## config.mk

```make
export PLATFORM = ihp-sg13g2
export DESIGN_NAME = ofdm_tx_frame_sequencer_flat
export DESIGN_NICKNAME = d
export VERILOG_FILES = /design/src/rtl/ofdm_tx_frame_sequencer_pkg.sv /design/src/rtl/ofdm_tx_frame_sequencer_if.sv /design/src/rtl/ofdm_tx_frame_sequencer_fifo.sv /design/src/rtl/ofdm_tx_frame_sequencer.sv /design/src/flat_wrapper.sv
export SDC_FILE = /design/constraint.sdc
export NUM_CORES = 1
export LEC_CHECK = 0
export BUFFER_PORTS_ARGS = -buffer_cell sg13g2_buf_1
export CAP_MARGIN = 20
export CORE_ASPECT_RATIO = 0.6
export CORE_MARGIN = 20
export CORE_UTILIZATION = 35
export DETAILED_ROUTE_END_ITERATION = 10
export PLACE_DENSITY_LB_ADDON = 0.15
export SYNTH_ARGS = -nofsm -noshare
export SYNTH_HDL_FRONTEND = slang
export SYNTH_SLANG_ARGS = --single-unit
```

## constraint.sdc

```tcl
create_clock -name aclk -period 7.46 [get_ports aclk]
set_input_delay 0.373 -clock aclk [delete_from_list [all_inputs] [get_ports aclk]]
set_output_delay 0.373 -clock aclk [all_outputs]
set_load 0.01 [all_outputs]
```

## src/rtl/ofdm_tx_frame_sequencer_pkg.sv

```systemverilog
// Shared types and helpers for the OFDM TX frame sequencer.
package ofdm_tx_pkg;

    localparam int NFFT_LOG2_MIN = 6;
    localparam int NFFT_LOG2_MAX = 12;

    typedef enum logic [1:0] {
        ST_IDLE = 2'd0,
        ST_CP   = 2'd1,
        ST_BODY = 2'd2,
        ST_GAP  = 2'd3
    } tx_seq_state_t;

    // Shadow copy of the per-frame configuration; counts are widened to 16 bits.
    typedef struct packed {
        logic [3:0]  nfft_log2;
        logic [12:0] cp_len;
        logic [15:0] num_syms;
        logic [15:0] gap;
    } tx_frame_cfg_t;

    function automatic logic cfg_ok(input logic [3:0] l2, input logic [12:0] cp,
                                    input logic [15:0] ns);
        logic [13:0] n;
        n = 14'd1 << l2;
        return (l2 >= 4'(NFFT_LOG2_MIN)) && (l2 <= 4'(NFFT_LOG2_MAX)) &&
               ({1'b0, cp} < n) && (ns != 16'd0);
    endfunction

endpackage

```

## src/rtl/ofdm_tx_frame_sequencer_if.sv

```systemverilog
// AXI-Stream style sample stream from the sequencer to the DUC.
interface ofdm_tx_frame_sequencer_if;
    logic [31:0] tdata;
    logic        tvalid;
    logic        tready;
    logic        tlast;
    logic [3:0]  tkeep;

    modport master (output tdata, tvalid, tlast, tkeep, input tready);
    modport slave  (input tdata, tvalid, tlast, tkeep, output tready);
endinterface

```

## src/rtl/ofdm_tx_frame_sequencer_fifo.sv

```systemverilog
// Two-entry output FIFO with synchronous flush; head entry is stable until popped.
module axis_skid_fifo2 #(
    parameter int W = 33
) (
    input  logic         clk,
    input  logic         rst,
    input  logic         flush,
    input  logic         push,
    input  logic         pop,
    input  logic [W-1:0] din,
    output logic [W-1:0] dout,
    output logic [1:0]   count
);
    logic [W-1:0] mem_q [2];
    logic [W-1:0] mem_d [2];
    logic         wr_q, wr_d, rd_q, rd_d;
    logic [1:0]   cnt_q, cnt_d;

    always_comb begin
        mem_d = mem_q;
        wr_d  = wr_q;
        rd_d  = rd_q;
        cnt_d = cnt_q;
        if (flush) begin
            wr_d  = 1'b0;
            rd_d  = 1'b0;
            cnt_d = 2'd0;
        end else begin
            if (push) begin
                mem_d[wr_q] = din;
                wr_d        = ~wr_q;
            end
            if (pop) rd_d = ~rd_q;
            cnt_d = cnt_q + 2'(push) - 2'(pop);
        end
    end

    always_ff @(posedge clk or posedge rst) begin
        if (rst) begin
            mem_q[0] <= '0;
            mem_q[1] <= '0;
            wr_q     <= 1'b0;
            rd_q     <= 1'b0;
            cnt_q    <= 2'd0;
        end else begin
            mem_q <= mem_d;
            wr_q  <= wr_d;
            rd_q  <= rd_d;
            cnt_q <= cnt_d;
        end
    end

    assign dout  = mem_q[rd_q];
    assign count = cnt_q;
endmodule

```

## src/rtl/ofdm_tx_frame_sequencer.sv

```systemverilog
// Reads one OFDM frame from sample memory, inserting a cyclic prefix per symbol,
// and streams it to the DUC; latches carrier word and interpolation at frame start.
module ofdm_tx_frame_sequencer
    import ofdm_tx_pkg::*;
#(
    parameter int          ADDR_W     = 16,
    parameter int          SYM_W      = 8,
    parameter int          GAP_W      = 16,
    parameter logic [31:0] FC_RST     = 32'd10737418,
    parameter logic [15:0] INTERP_RST = 16'd40
) (
    input  logic              aclk,
    input  logic              areset,
    input  logic              start,
    input  logic              abort,
    input  logic [3:0]        cfg_nfft_log2,
    input  logic [12:0]       cfg_cp_len,
    input  logic [SYM_W-1:0]  cfg_num_syms,
    input  logic [GAP_W-1:0]  cfg_gap,
    input  logic [31:0]       cfg_dac_fc,
    input  logic [15:0]       cfg_interp,
    output logic              mem_ren,
    output logic [ADDR_W-1:0] mem_raddr,
    input  logic [31:0]       mem_rdata,
    ofdm_tx_frame_sequencer_if.master m_axis,
    output logic [31:0]       dac_fc_scaled,
    output logic [15:0]       interp_ratio,
    output logic              busy,
    output logic              done,
    output logic              aborted,
    output logic              err_cfg
);
    localparam logic [1:0] S_IDLE = ST_IDLE;
    localparam logic [1:0] S_CP   = ST_CP;
    localparam logic [1:0] S_BODY = ST_BODY;
    localparam logic [1:0] S_GAP  = ST_GAP;

    logic [1:0]       state_q, state_d;
    logic [SYM_W-1:0] sym_q, sym_d;
    logic [12:0]      idx_q, idx_d;
    tx_frame_cfg_t    cfg_q, cfg_d;
    logic [GAP_W-1:0] gap_q, gap_d;
    logic             inflight_q, inflight_d;
    logic             inflight_last_q, inflight_last_d;
    logic             last_issued_q, last_issued_d;
    logic             done_q, done_d, aborted_q, aborted_d, err_q, err_d;
    logic [31:0]      fc_q, fc_d;
    logic [15:0]      interp_q, interp_d;

    logic [32:0] fifo_dout;
    logic [1:0]  fifo_cnt;
    logic        tvalid, pop, flush, issue, body_end, last_sym;
    logic [2:0]  occ;
    logic [13:0] nfft, off;

    assign nfft     = 14'd1 << cfg_q.nfft_log2;
    assign tvalid   = fifo_cnt != 2'd0;
    assign pop      = tvalid && m_axis.tready;
    assign flush    = abort && (state_q != S_IDLE);
    // Count the beat leaving this cycle so a full-rate stream never bubbles.
    assign occ      = {1'b0, fifo_cnt} - {2'b0, pop} + {2'b0, inflight_q};
    assign issue    = ((state_q == S_CP) || (state_q == S_BODY && !last_issued_q)) &&
                      (occ < 3'd2) && !abort;
    assign body_end = idx_q == 13'(nfft - 14'd1);
    assign last_sym = 16'(sym_q) == (cfg_q.num_syms - 16'd1);
    assign off      = (state_q == S_CP) ? (nfft - {1'b0, cfg_q.cp_len} + {1'b0, idx_q})
                                        : {1'b0, idx_q};

    assign mem_ren   = issue;
    assign mem_raddr = (ADDR_W'(sym_q) << cfg_q.nfft_log2) + ADDR_W'(off);

    always_comb begin
        state_d         = state_q;
        sym_d           = sym_q;
        idx_d           = idx_q;
        cfg_d           = cfg_q;
        gap_d           = gap_q;
        last_issued_d   = last_issued_q;
        fc_d            = fc_q;
        interp_d        = interp_q;
        done_d          = 1'b0;
        aborted_d       = 1'b0;
        err_d           = 1'b0;
        inflight_d      = issue;
        inflight_last_d = issue && (state_q == S_BODY) && body_end && last_sym;

        case (state_q)
            S_IDLE: begin
                if (start && !abort) begin
                    if (cfg_ok(cfg_nfft_log2, cfg_cp_len, 16'(cfg_num_syms))) begin
                        cfg_d.nfft_log2 = cfg_nfft_log2;
                        cfg_d.cp_len    = cfg_cp_len;
                        cfg_d.num_syms  = 16'(cfg_num_syms);
                        cfg_d.gap       = 16'(cfg_gap);
                        fc_d            = cfg_dac_fc;
                        interp_d        = cfg_interp;
                        sym_d           = '0;
                        idx_d           = '0;
                        last_issued_d   = 1'b0;
                        state_d         = (cfg_cp_len == 13'd0) ? S_BODY : S_CP;
                    end else begin
                        err_d = 1'b1;
                    end
                end
            end
            S_CP: begin
                if (issue) begin
                    if (idx_q == cfg_q.cp_len - 13'd1) begin
                        idx_d   = '0;
                        state_d = S_BODY;
                    end else begin
                        idx_d = idx_q + 13'd1;
                    end
                end
            end
            S_BODY: begin
                if (issue) begin
                    if (body_end) begin
                        idx_d = '0;
                        if (last_sym) begin
                            last_issued_d = 1'b1;
                        end else begin
                            sym_d   = sym_q + SYM_W'(1);
                            state_d = (cfg_q.cp_len == 13'd0) ? S_BODY : S_CP;
                        end
                    end else begin
                        idx_d = idx_q + 13'd1;
                    end
                end
                // Frame completion is keyed on the tagged final beat leaving the FIFO.
                if (pop && fifo_dout[32]) begin
                    if (cfg_q.gap == 16'd0) begin
                        done_d  = 1'b1;
                        state_d = S_IDLE;
                    end else begin
                        gap_d   = GAP_W'(cfg_q.gap);
                        state_d = S_GAP;
                    end
                end
            end
            default: begin
                if (gap_q == GAP_W'(1)) begin
                    done_d  = 1'b1;
                    state_d = S_IDLE;
                end else begin
                    gap_d = gap_q - GAP_W'(1);
                end
            end
        endcase

        if (flush) begin
            state_d         = S_IDLE;
            aborted_d       = 1'b1;
            done_d          = 1'b0;
            inflight_d      = 1'b0;
            inflight_last_d = 1'b0;
        end
    end

    always_ff @(posedge aclk or posedge areset) begin
        if (areset) begin
            state_q         <= S_IDLE;
            sym_q           <= '0;
            idx_q           <= '0;
            cfg_q           <= '0;
            gap_q           <= '0;
            inflight_q      <= 1'b0;
            inflight_last_q <= 1'b0;
            last_issued_q   <= 1'b0;
            done_q          <= 1'b0;
            aborted_q       <= 1'b0;
            err_q           <= 1'b0;
            fc_q            <= FC_RST;
            interp_q        <= INTERP_RST;
        end else begin
            state_q         <= state_d;
            sym_q           <= sym_d;
            idx_q           <= idx_d;
            cfg_q           <= cfg_d;
            gap_q           <= gap_d;
            inflight_q      <= inflight_d;
            inflight_last_q <= inflight_last_d;
            last_issued_q   <= last_issued_d;
            done_q          <= done_d;
            aborted_q       <= aborted_d;
            err_q           <= err_d;
            fc_q            <= fc_d;
            interp_q        <= interp_d;
        end
    end

    axis_skid_fifo2 #(.W(33)) u_fifo (
        .clk   (aclk),
        .rst   (areset),
        .flush (flush),
        .push  (inflight_q),
        .pop   (pop),
        .din   ({inflight_last_q, mem_rdata}),
        .dout  (fifo_dout),
        .count (fifo_cnt)
    );

    assign m_axis.tdata  = fifo_dout[31:0];
    assign m_axis.tvalid = tvalid;
    assign m_axis.tlast  = tvalid && fifo_dout[32];
    assign m_axis.tkeep  = 4'b1111;

    assign dac_fc_scaled = fc_q;
    assign interp_ratio  = interp_q;
    assign busy          = state_q != S_IDLE;
    assign done          = done_q;
    assign aborted       = aborted_q;
    assign err_cfg       = err_q;
endmodule

```

## src/flat_wrapper.sv

```systemverilog
// flat-port wrapper written by rule: the top's interface ports become plain ports
module ofdm_tx_frame_sequencer_flat import ofdm_tx_pkg::*;
#(
    parameter int          ADDR_W     = 16,
    parameter int          SYM_W      = 8,
    parameter int          GAP_W      = 16,
    parameter logic [31:0] FC_RST     = 32'd10737418,
    parameter logic [15:0] INTERP_RST = 16'd40
)
  (aclk, areset, start, abort, cfg_nfft_log2, cfg_cp_len, cfg_num_syms, cfg_gap, cfg_dac_fc, cfg_interp, mem_ren, mem_raddr, mem_rdata, dac_fc_scaled, interp_ratio, busy, done, aborted, err_cfg, m_axis_tdata, m_axis_tvalid, m_axis_tlast, m_axis_tkeep, m_axis_tready);
  ofdm_tx_frame_sequencer_if m_axis_i ();
  input  logic aclk;
  input  logic areset;
  input  logic start;
  input  logic abort;
  input  logic [3:0] cfg_nfft_log2;
  input  logic [12:0] cfg_cp_len;
  input  logic [SYM_W-1:0] cfg_num_syms;
  input  logic [GAP_W-1:0] cfg_gap;
  input  logic [31:0] cfg_dac_fc;
  input  logic [15:0] cfg_interp;
  output logic mem_ren;
  output logic [ADDR_W-1:0] mem_raddr;
  input  logic [31:0] mem_rdata;
  output logic [31:0] dac_fc_scaled;
  output logic [15:0] interp_ratio;
  output logic busy;
  output logic done;
  output logic aborted;
  output logic err_cfg;
  output wire logic [$bits(m_axis_i.tdata)-1:0] m_axis_tdata;
  output wire logic [$bits(m_axis_i.tvalid)-1:0] m_axis_tvalid;
  output wire logic [$bits(m_axis_i.tlast)-1:0] m_axis_tlast;
  output wire logic [$bits(m_axis_i.tkeep)-1:0] m_axis_tkeep;
  input wire logic [$bits(m_axis_i.tready)-1:0] m_axis_tready;
  assign m_axis_tdata = m_axis_i.tdata;
  assign m_axis_tvalid = m_axis_i.tvalid;
  assign m_axis_tlast = m_axis_i.tlast;
  assign m_axis_tkeep = m_axis_i.tkeep;
  assign m_axis_i.tready = m_axis_tready;
  ofdm_tx_frame_sequencer #(.ADDR_W(ADDR_W), .SYM_W(SYM_W), .GAP_W(GAP_W), .FC_RST(FC_RST), .INTERP_RST(INTERP_RST)) u_core (.aclk(aclk), .areset(areset), .start(start), .abort(abort), .cfg_nfft_log2(cfg_nfft_log2), .cfg_cp_len(cfg_cp_len), .cfg_num_syms(cfg_num_syms), .cfg_gap(cfg_gap), .cfg_dac_fc(cfg_dac_fc), .cfg_interp(cfg_interp), .mem_ren(mem_ren), .mem_raddr(mem_raddr), .mem_rdata(mem_rdata), .m_axis(m_axis_i), .dac_fc_scaled(dac_fc_scaled), .interp_ratio(interp_ratio), .busy(busy), .done(done), .aborted(aborted), .err_cfg(err_cfg));
endmodule
```

==> results of run 1 <==
==> cell families (layout without fill, tap and decap cells) <==
kind of cell	Yosys count	after routing	synth area share (%)
AO/OA/AOI/OAI	291	291	12.2
XOR/XNOR	81	81	4.98
buffers and inverters	197	449	6.58
flip-flops	204	204	42.3
multiplexers	194	194	14.9
other	1	4	0.0307
AND/OR/NAND/NOR	511	511	19.0
==> registers in the layout, summed over array words and instances, names as in the netlist, 2 cells and up <==
signal and cells:
u_core.sym_q 8, u_core.cfg_q 41, u_core.u_fifo.mem_q 66, u_core.dac_fc_scaled 32
u_core.interp_ratio 16, u_core.gap_q 16, u_core.idx_q 13, u_core.state_q 2
u_core.u_fifo.count 2
==> worst max-delay path by stage <==
| stage | cells past startpoint | to | start | slack (ns) |
|---|---|---|---|---|
| after CTS | 20 | mem_raddr[15] | u_core.cfg_q[45] | 3.18 |
| after floorplan | 1 | u_core.aborted | areset | 3.42 |
| after global placement | 20 | mem_raddr[15] | u_core.cfg_q[45] | 3.59 |
| final | 20 | mem_raddr[15] | u_core.cfg_q[45] | 3.22 |
| after global routing | 20 | mem_raddr[15] | u_core.cfg_q[45] | 2.76 |
| after detailed placement | 20 | mem_raddr[15] | u_core.cfg_q[45] | 3.49 |
==> layout by cell type (no fill, tap or decap), types with 9 or more instances in the layout <==
| cell type | n |
|---|---|
| buf_1 | 353 |
| inv_1 | 62 |
| nor3_1 | 44 |
| a22oi_1 | 27 |
| nand3_1 | 43 |
| a21oi_1 | 80 |
| nor4_1 | 32 |
| dfrbpq_1 | 204 |
| a21o_1 | 26 |
| nor2b_1 | 30 |
| nand2_1 | 121 |
| nor2_1 | 110 |
| xnor2_1 | 49 |
| nand3b_1 | 9 |
| and2_1 | 35 |
| nand2b_1 | 29 |
| a221oi_1 | 17 |
| o21ai_1 | 139 |
| buf_16 | 33 |
| mux2_1 | 194 |
| nand4_1 | 9 |
| xor2_1 | 32 |
| or2_1 | 17 |
==> through the flow <==
stage	cells	cell area, sq um	util [%]
global placement	1700	25000	37.9
floorplan	1482	23600	-
global route	1734	26500	40.2
CTS	1734	26500	40.2
detailed placement	1700	25000	37.9
finish	1734	26500	40.2
==> cell type report <==
cell class              instances  area, sq um  area share (%)
flip-flops and latches        204         9990            37.7
clock buffers                  33         1500            5.65
inverters                      62          337            1.27
clock inverters                 1         10.9          0.0411
tie cells                       4         29.0           0.110
multi-input cells            1077        12100            45.5
repair buffers                353         2560            9.67
==> per-layer routing <==
layer   vias to the layer above  global-route usage (%)  part of all wire [%]
Metal1                     5768                       -                     -
Metal2                     5077                    17.1                    48
Metal3                       87                    14.7                    51
Metal4                        2                       0                  0.99
Metal5                        -                       0                0.0018
==> report_power, final <==
part	switching, uW	internal (uW)
Combinational	1120	917
Sequential	228	2130
Clock	338	645
==> run_results.csv, run 1 <==
group,metric,value,unit
synthesis,synth_flop_cell,"dfrbpq_1",
placed_design,hpwl,45900,microns
setup_path,cp_num_buf_inv,3,
die,die_w,375,microns
hold_path,hold_path_class,"in -> reg",
timing,max_slew_margin,79.2,%
power_and_ir_drop,vdd_drop_max,5120,uV
setup_path,setup.worst_path.class,"reg -> out",
setup_path,crit_chain,"buf_1, nand2b_1, o21ai_1, a21o_1, a21oi_1, a221oi_1, and2_2, a22oi_1, buf_1, o21ai_1, nand3b_1, and4_1, mux2_1, o21ai_1, a221oi_1, or4_1, a22oi_1, a221oi_1, xnor2_1, buf_1",
synthesis,ys_types,38,
detailed_routing,wl,55800,microns
setup_path,cp-start-kind,"register",
hold_path,hold_end,"u_core.dac_fc_scaled[23]",
timing,period_share,56.9,%
timing,finClkSkew,0.00971,ns
setup_path,r2r_cells,17,
flow_run,drv_cap,0,
hold_path,whs_path_depth,2,
setup_path,critPathTopFamily,"compound AO/OA/AOI/OAI gates",
setup_path,slowest_delay,0.27,ns
detailed_routing,vias_per_cell,6.31,
die,fp.dieH,241,microns
detailed_routing,wl_metal2,26700,microns
detailed_routing,via_count,10934,
timing,setup_tns,0,ns
finish,fin_nets,1859,
detailed_routing,wl_metal4,553,microns
die,io_pins,233,
timing,setup_viol,0,
detailed_routing,first_pass_iters,4,
power_and_ir_drop,leakage,2.59,uW
detailed_routing,ant_nets,0,
setup_path,endpoint_kind,"output pin",
finish,drive_above_1_share,2.54,%
finish,area_growth,12.2,%
timing,hold_violations,0,
synthesis,syn_inst,1479,
finish,n_fill_cell,4142,
timing,drv_slew,0,
timing,fin_crit,4.24,ns
setup_path,worstPathArrival,3.87,ns
timing,rsz0062_at_grt,"no",
power_and_ir_drop,p_per_area,203,nW/um^2
clock_tree,cts_root_buf,"buf_16",
detailed_routing,wl_per_cell,32.2,microns
synthesis,yosys-top-cells-count,"dfrbpq_1 (204), mux2_1 (194), o21ai_1 (139), nand2_1 (121), nor2_1 (110)",
placed_design,gp_congestion,0.560,
global_route,antenna_found_initial,0,
setup_path,slowest_stage,"nand2b_1",
timing,drv_fanout,0,
timing,fmax,236,MHz
detailed_routing,drt_iter0_markers,465,
run_status,status,"finished, final reports clean",
global_route,grt_first_pass_wirelength,84800,microns
global_route,grt.total_usage,7.93,%
clock_tree,postCtsHoldBufs,0,
synthesis,yosysTopAreaCell,"dfrbpq_1",
detailed_routing,dr_wl_metal3,28600,microns
synthesis,syn_area,23600,sq um
die,start_util,35.9,%
timing,post-route-worst-setup-slack,3.22,ns
setup_path,crit_required,7.09,ns
die,rows,52,
synthesis,yosysWarnings,1,
timing,whs,0.264,ns
hold_path,min_from,"cfg_dac_fc[23]",
clock_tree,tritoncts,"done",
die,tapCellCount,0,
clock_tree,cts-buffers-inserted,31,
clock_tree,cts_sinks,204,
detailed_routing,drc,0,
global_route,overflow,0,
die,dieArea,90500,sq um
synthesis,ys_top_cells_by_area,"dfrbpq_1 (42%), mux2_1 (15%), o21ai_1 (5.3%)",
setup_path,worst-path-max-fanout,8,
clock_tree,cts_resized,0,
global_route,grt_pass1_vias,11775,
synthesis,ys_ff_latch,204,
clock_tree,worstSkewPairLatency,0.25,ns
setup_path,r2r_end,"u_core.idx_q[4]",
setup_path,ff2ff_setup_slack,4.36,ns
placed_design,numPortBuffers,228,
synthesis,yosysMostFrequentCell,"dfrbpq_1",
clock_tree,path_clk_slew,0.03,ns
clock_tree,cts.path.max_buffers,3,
timing,worstMarginPinSlew,0.523,ns
synthesis,yosysSeqAreaShare,42.3,%
placed_design,dp_slack,3.49,ns
synthesis,syn_avg_cell_area,16.0,sq um
synthesis,synth_top_area_share,42.3,%
finish,antennaDiodeCount,0,
clock_tree,cts_setup_buffers,0,
setup_path,r2r-start,"u_core.cfg_q[32]",
power_and_ir_drop,total_power,5380,uW
clock_tree,htreeDepth,2,
global_route,grt_max_degree,9,
die,core-area,65900,sq um
Note: power is estimated with default switching activity, not from simulation.
==> inputs of run 2 (changes only) <==
==> constraint.sdc (replaced) <==
create_clock -name aclk -period 3.6 [get_ports aclk]
set_input_delay 0.18 -clock aclk [delete_from_list [all_inputs] [get_ports aclk]]
set_output_delay 0.18 -clock aclk [all_outputs]
set_load 0.01 [all_outputs]
==> run_results.csv, run 2 (synthesized netlist as in run 1, its figures left out) <==
group,metric,value,unit
run_status,status,"finished, final reports clean",
timing,max_slew_margin,84.6,%
timing,hold_violations,0,
power_and_ir_drop,leakage,2.54,uW
clock_tree,tritoncts,"done",
clock_tree,cts_root_buf,"buf_16",
finish,regMostFlops,"u_core.u_fifo.mem_q",
setup_path,worst-path-max-fanout,6,
detailed_routing,drt_iter0_markers,386,
timing,fin_crit,3.57,ns
finish,largest_reg_flops,66,
die,core-area,65900,sq um
power_and_ir_drop,p_int,7890,uW
finish,final_area,27200,sq um
timing,fmax,280,MHz
timing,drv_fanout,0,
clock_tree,path_clk_slew,0.03,ns
detailed_routing,drc,0,
timing,period_share,99.3,%
clock_tree,cts.path.max_buffers,3,
setup_path,cpMostUsedCell,"buf_2",
clock_tree,cts_sinks,204,
finish,drive_above_1_share,5.19,%
timing,rsz0062_at_grt,"yes",
placed_design,numPortBuffers,228,
detailed_routing,ant_nets,0,
setup_path,endpoint_kind,"output pin",
die,io_pins,233,
detailed_routing,wl,57800,microns
flow_run,drv_cap,0,
finish,area_growth,15.3,%
finish,postLayoutCoreUtil,41.4,%
setup_path,cp_num_buf_inv,4,
setup_path,worstPathArrival,3.39,ns
placed_design,postPlaceCellArea,25200,sq um
setup_path,slowest_stage,"nand3b_1",
global_route,overflow,0,
die,rows,52,
timing,worstMarginPinSlew,0.386,ns
detailed_routing,via_count,11375,
clock_tree,htreeDepth,2,
die,start_util,35.9,%
setup_path,cp-start-kind,"register",
detailed_routing,wl_per_cell,31.9,microns
setup_path,crit_chain,"or2_2, buf_2, o21ai_1, a21o_2, a221oi_1, a22oi_1, a21o_1, nand3b_1, nand3_1, a21o_1, nand3_1, and3_1, nor4_2, a221oi_1, buf_2, or4_1, a22oi_1, buf_1, a21oi_2, xor2_1, buf_2",
setup_path,critPathTopFamily,"simple AND/OR/NAND/NOR gates",
die,die_w,375,microns
hold_path,hold_path_class,"in -> reg",
detailed_routing,first_pass_iters,4,
finish,layout_commonest_cell,"buf_1",
global_route,grt.total_usage,8.12,%
timing,finClkSkew,0.00559,ns
power_and_ir_drop,pwr-share-clk,17.7,%
global_route,grt_pass1_vias,12175,
finish,layout_common_cells,"buf_1 (407), dfrbpq_1 (199), mux2_1 (192)",
timing,drv_slew,0,
placed_design,hpwl,46900,microns
placed_design,gp_congestion,0.556,
global_route,grt_max_degree,9,
die,dieArea,90500,sq um
setup_path,slowest_delay,0.23,ns
power_and_ir_drop,swShare,31.7,%
timing,setup_viol,0,
setup_path,setup.worst_path.class,"reg -> out",
setup_path,crit_required,3.42,ns
finish,fin_nets,1936,
clock_tree,postCtsHoldBufs,0,
power_and_ir_drop,p_per_area,424,nW/um^2
finish,antennaDiodeCount,0,
die,tapCellCount,0,
detailed_routing,vias_per_cell,6.28,
die,fp.dieH,241,microns
clock_tree,cts-buffers-inserted,31,
clock_tree,worstSkewPairLatency,0.25,ns
power_and_ir_drop,comb_power_share,40.1,%
power_and_ir_drop,power.switching,3660,uW
power_and_ir_drop,vdd_drop_max,7910,uV
global_route,grt_first_pass_wirelength,86800,microns
global_route,antenna_found_initial,0,
power_and_ir_drop,seq_power_share,42.2,%
[run 2: cell types whose count changed in the layout (fill, tap and decap cells not counted), moves of 3 or more]
cell      delta
dfrbpq_1     -5
a21oi_1      -4
buf_2       +17
nor2_2       +3
dfrbpq_2     +5
a21o_1       -4
buf_4        +4
a21o_2       +4
a21oi_2      +4
buf_1       +54
nor2_1       -3
[run 2: power groups by stage]
stage / Clock [uW] / Sequential (uW) / Combinational (uW)
floorplan: 0 / 4710 / 3320
global placement: 0 / 4880 / 4320
detailed placement: 0 / 4900 / 4330
CTS: 2060 / 4880 / 4480
global route: 2150 / 4960 / 5140
finish: 2040 / 4870 / 4630
[run 2: metal layers]
layer   global-route usage [%]  wire length, microns
Metal5                       0                     0
Metal3                    15.3                 29500
Metal4                  0.0424                   694
Metal2                    17.2                 27700
[run 2: path summary, 6_finish.rpt]
path | startpoint | end | slack, ns | cells after the start
worst max-delay path | u_core.cfg_q[47] | mem_raddr[14] | 0.03 | 21
worst min-delay path | cfg_dac_fc[15] | u_core.dac_fc_scaled[15] | 0.07 | 2
worst max register to register | u_core.cfg_q[32] | u_core.idx_q[8] | 0.55 | 17
worst min register to register | u_core.dac_fc_scaled[15] | u_core.dac_fc_scaled[15] | 0.28 | 2
max in group asynchronous | areset | u_core.dac_fc_scaled[8] | 2.30 | 7
min in group asynchronous | areset | u_core.dac_fc_scaled[6] | 0.18 | 2
[run 2: layout make-up]
class,count,area (sq um)
multi-input combinational,1077,12100
clock buffer,33,1500
sequential,204,10000
clock inverter,1,10.9
fill,4124,38600
tie,4,29.0
inverter,62,339
timing repair buffer,430,3210
[run 2: per-stage QoR]
stage | hold WS [ns] | power (uW) | instances | setup TNS [ns] | setup slack [ns]
3_3_place_gp | 0.273 | 9210 | 1723 | 0 | 0.129
6_report | 0.0735 | 11500 | 1811 | 0 | 0.0267
5_1_grt | 0.0428 | 12200 | 1811 | -0.936 | -0.278
2_1_floorplan | 0.261 | 8030 | 1482 | 0 | 0.656
4_1_cts | 0.0351 | 11400 | 1790 | 0 | 0.00139
3_5_place_dp | 0.277 | 9240 | 1723 | 0 | 0.0498
[run 2: timing repair]
| item | in CTS | in global routing |
|---|---|---|
| setup buffers | 33 | 27 |
| resized for setup | 19 | 29 |
| pin swaps | 21 | 40 |
| setup endpoints to repair | 4 | 12 |
==> inputs of run 3 (changes only) <==
--- a/config.mk
+++ b/config.mk
@@ -5,12 +5,12 @@
 export SDC_FILE = /design/constraint.sdc
 export NUM_CORES = 1
 export LEC_CHECK = 0
-export BUFFER_PORTS_ARGS = -buffer_cell sg13g2_buf_1
 export CAP_MARGIN = 20
 export CORE_ASPECT_RATIO = 0.6
 export CORE_MARGIN = 20
 export CORE_UTILIZATION = 35
 export DETAILED_ROUTE_END_ITERATION = 10
+export DONT_BUFFER_PORTS = 1
 export PLACE_DENSITY_LB_ADDON = 0.15
 export SYNTH_ARGS = -nofsm -noshare
 export SYNTH_HDL_FRONTEND = slang
==> run_results.csv, run 3 (synthesized netlist as in run 1, its figures left out) <==
group,metric,value,unit
die,io_pins,233,
power_and_ir_drop,vdd_drop_max,4350,uV
finish,drive_above_1_share,6.16,%
finish,largest_reg_flops,66,
power_and_ir_drop,seq_power_share,44.3,%
finish,antennaDiodeCount,0,
die,tapCellCount,0,
detailed_routing,via_count,10673,
timing,drv_slew,0,
hold_path,hold_path_class,"in -> reg",
detailed_routing,wl_metal2,27100,microns
die,die_w,375,microns
setup_path,cp-start-kind,"register",
timing,hold_violations,0,
power_and_ir_drop,power.switching,3530,uW
setup_path,setup.worst_path.class,"reg -> out",
global_route,grt_pass1_vias,11170,
detailed_routing,ant_nets,0,
die,dieArea,90500,sq um
detailed_routing,drt_iter0_markers,427,
finish,fin_nets,1732,
clock_tree,cts.path.max_buffers,3,
run_status,status,"finished, final reports clean",
setup_path,endpoint_kind,"output pin",
timing,fmax,286,MHz
timing,period_share,97.1,%
finish,layout_common_cells,"dfrbpq_1 (196), mux2_1 (193), buf_1 (188)",
detailed_routing,wl,56400,microns
finish,area_growth,9.71,%
power_and_ir_drop,p_int,7640,uW
placed_design,gp_congestion,0.556,
hold_path,whs_path_depth,2,
power_and_ir_drop,swShare,31.6,%
power_and_ir_drop,leakage,2.64,uW
placed_design,hpwl,45800,microns
timing,finClkSkew,0.00817,ns
finish,postLayoutCoreUtil,39.3,%
detailed_routing,vias_per_cell,6.64,
detailed_routing,wl_metal4,639,microns
timing,rsz0062_at_grt,"yes",
placed_design,postPlaceCellArea,23500,sq um
timing,worstMarginPinSlew,0.538,ns
detailed_routing,first_pass_iters,5,
placed_design,dpl.cell_count,1492,
global_route,grt_first_pass_wirelength,83200,microns
clock_tree,tritoncts,"done",
global_route,overflow,0,
detailed_routing,dr_wl_metal3,28600,microns
clock_tree,cts_sinks,204,
clock_tree,cts-buffers-inserted,31,
placed_design,dp_slack,0.0924,ns
timing,fin_crit,3.50,ns
clock_tree,cts_root_buf,"buf_16",
setup_path,r2r_cells,17,
setup_path,worstPathArrival,3.32,ns
timing,drv_fanout,0,
timing,post-route-worst-setup-slack,0.103,ns
detailed_routing,wl_per_cell,35.1,microns
power_and_ir_drop,pwr-share-clk,18.2,%
die,core-area,65900,sq um
finish,final_area,25900,sq um
setup_path,worst-path-max-fanout,8,
finish,regMostFlops,"u_core.u_fifo.mem_q",
die,start_util,35.9,%
global_route,grt_max_degree,10,
timing,setup_viol,0,
finish,finalNonFillerCells,1607,
finish,layout_commonest_cell,"dfrbpq_1",
clock_tree,worstSkewPairLatency,0.25,ns
die,fp.dieH,241,microns
global_route,antenna_found_initial,0,
clock_tree,htreeDepth,2,
detailed_routing,dr.max_layer_used,"Metal5",
setup_path,crit_required,3.42,ns
power_and_ir_drop,comb_power_share,37.5,%
power_and_ir_drop,p_per_area,431,nW/um^2
die,rows,52,
placed_design,numPortBuffers,0,
clock_tree,path_clk_slew,0.03,ns
flow_run,drv_cap,0,
global_route,grt.total_usage,7.89,%
timing,max_slew_margin,78.5,%
detailed_routing,drc,0,
finish,n_fill_cell,4088,
-- run 3: changes by cell type in the layout (fill, tap and decap cells not counted), moves of 2 or more --
cell | before | now
and2_2 | 2 | 4
nor2_2 | 4 | 6
dlygate4sd3_1 | 0 | 16
dfrbpq_1 | 199 | 196
nor3_1 | 43 | 41
nor2_1 | 107 | 105
nor3_2 | 2 | 4
buf_1 | 407 | 188
dfrbpq_2 | 5 | 8
and2_1 | 34 | 32
-- run 3: critical path: stages (launching register included) --
cell and delay, ns:
dfrbpq_2 0.21, or2_1 0.12, buf_8 0.10, o21ai_1 0.07, a21o_2 0.15, a221oi_1 0.15, a22oi_1 0.11, buf_2 0.11
a21o_1 0.13, buf_1 0.08, buf_1 0.06, buf_1 0.06, buf_1 0.07, buf_2 0.08, a21oi_2 0.08, o21ai_1 0.09
buf_2 0.10, o21ai_1 0.05, nand3_1 0.12, xor2_1 0.13, mux2_2 0.17, a221oi_1 0.16, buf_2 0.12, or4_1 0.09
a22oi_1 0.10, a221oi_1 0.19, xnor2_1 0.17
-- run 3: power groups by stage --
stage / sequential, uW / combinational [uW] / clock, uW
global placement: 4980 / 3890 / 0
finish: 4950 / 4180 / 2030
floorplan: 4710 / 3320 / 0
global route: 5050 / 4660 / 2130
detailed placement: 4980 / 3920 / 0
CTS: 4960 / 4010 / 2050
-- run 3: repair_timing --
item	4_1_cts	5_1_grt
hold buffers	16	0
endpoints found under the hold margin	16	0
setup buffers	19	48
resized for setup	6	41
setup endpoints to repair	4	7
pin swaps	7	39
-- run 3: per-stage QoR --
step	hold WS, ns	setup TNS, ns	power (uW)
2_1_floorplan	0.261	0	8030
3_3_place_gp	0.264	0	8870
3_5_place_dp	0.267	0	8910
4_1_cts	0.00172	0	11000
5_1_grt	0.0116	-0.819	11800
6_report	0.0296	0	11200
-- run 3: layout make-up --
| class | instances | area (sq um) | area share, % |
|---|---|---|---|
| Multi-Input combinational cell | 1077 | 12200 | 46.9 |
| Clock inverter | 1 | 10.9 | 0.0420 |
| Inverter | 62 | 341 | 1.32 |
| Sequential cell | 204 | 10000 | 38.6 |
| Clock buffer | 33 | 1500 | 5.78 |
| Timing Repair Buffer | 226 | 1870 | 7.22 |
| Tie cell | 4 | 29.0 | 0.112 |
-- run 3: worst paths after layout --
kind                                          start  slack [ns]                  endpoint
setup / recovery                   u_core.cfg_q[48]        0.10             mem_raddr[15]
hold / removal                        cfg_cp_len[4]        0.03          u_core.cfg_q[36]
setup reg to reg                   u_core.cfg_q[32]        0.46           u_core.idx_q[5]
hold reg to reg            u_core.dac_fc_scaled[23]        0.28  u_core.dac_fc_scaled[23]
max in group asynchronous                    areset        2.30   u_core.u_fifo.mem_q[61]
min in group asynchronous                    areset        0.14   u_core.dac_fc_scaled[5]
-- run 3: per-layer routing --
| layer | GRT usage, % | up-vias |
|---|---|---|
| Metal5 | 0 | - |
| Metal3 | 14.8 | 95 |
| Metal1 | - | 5501 |
| Metal4 | 0 | 2 |
| Metal2 | 16.8 | 5075 |
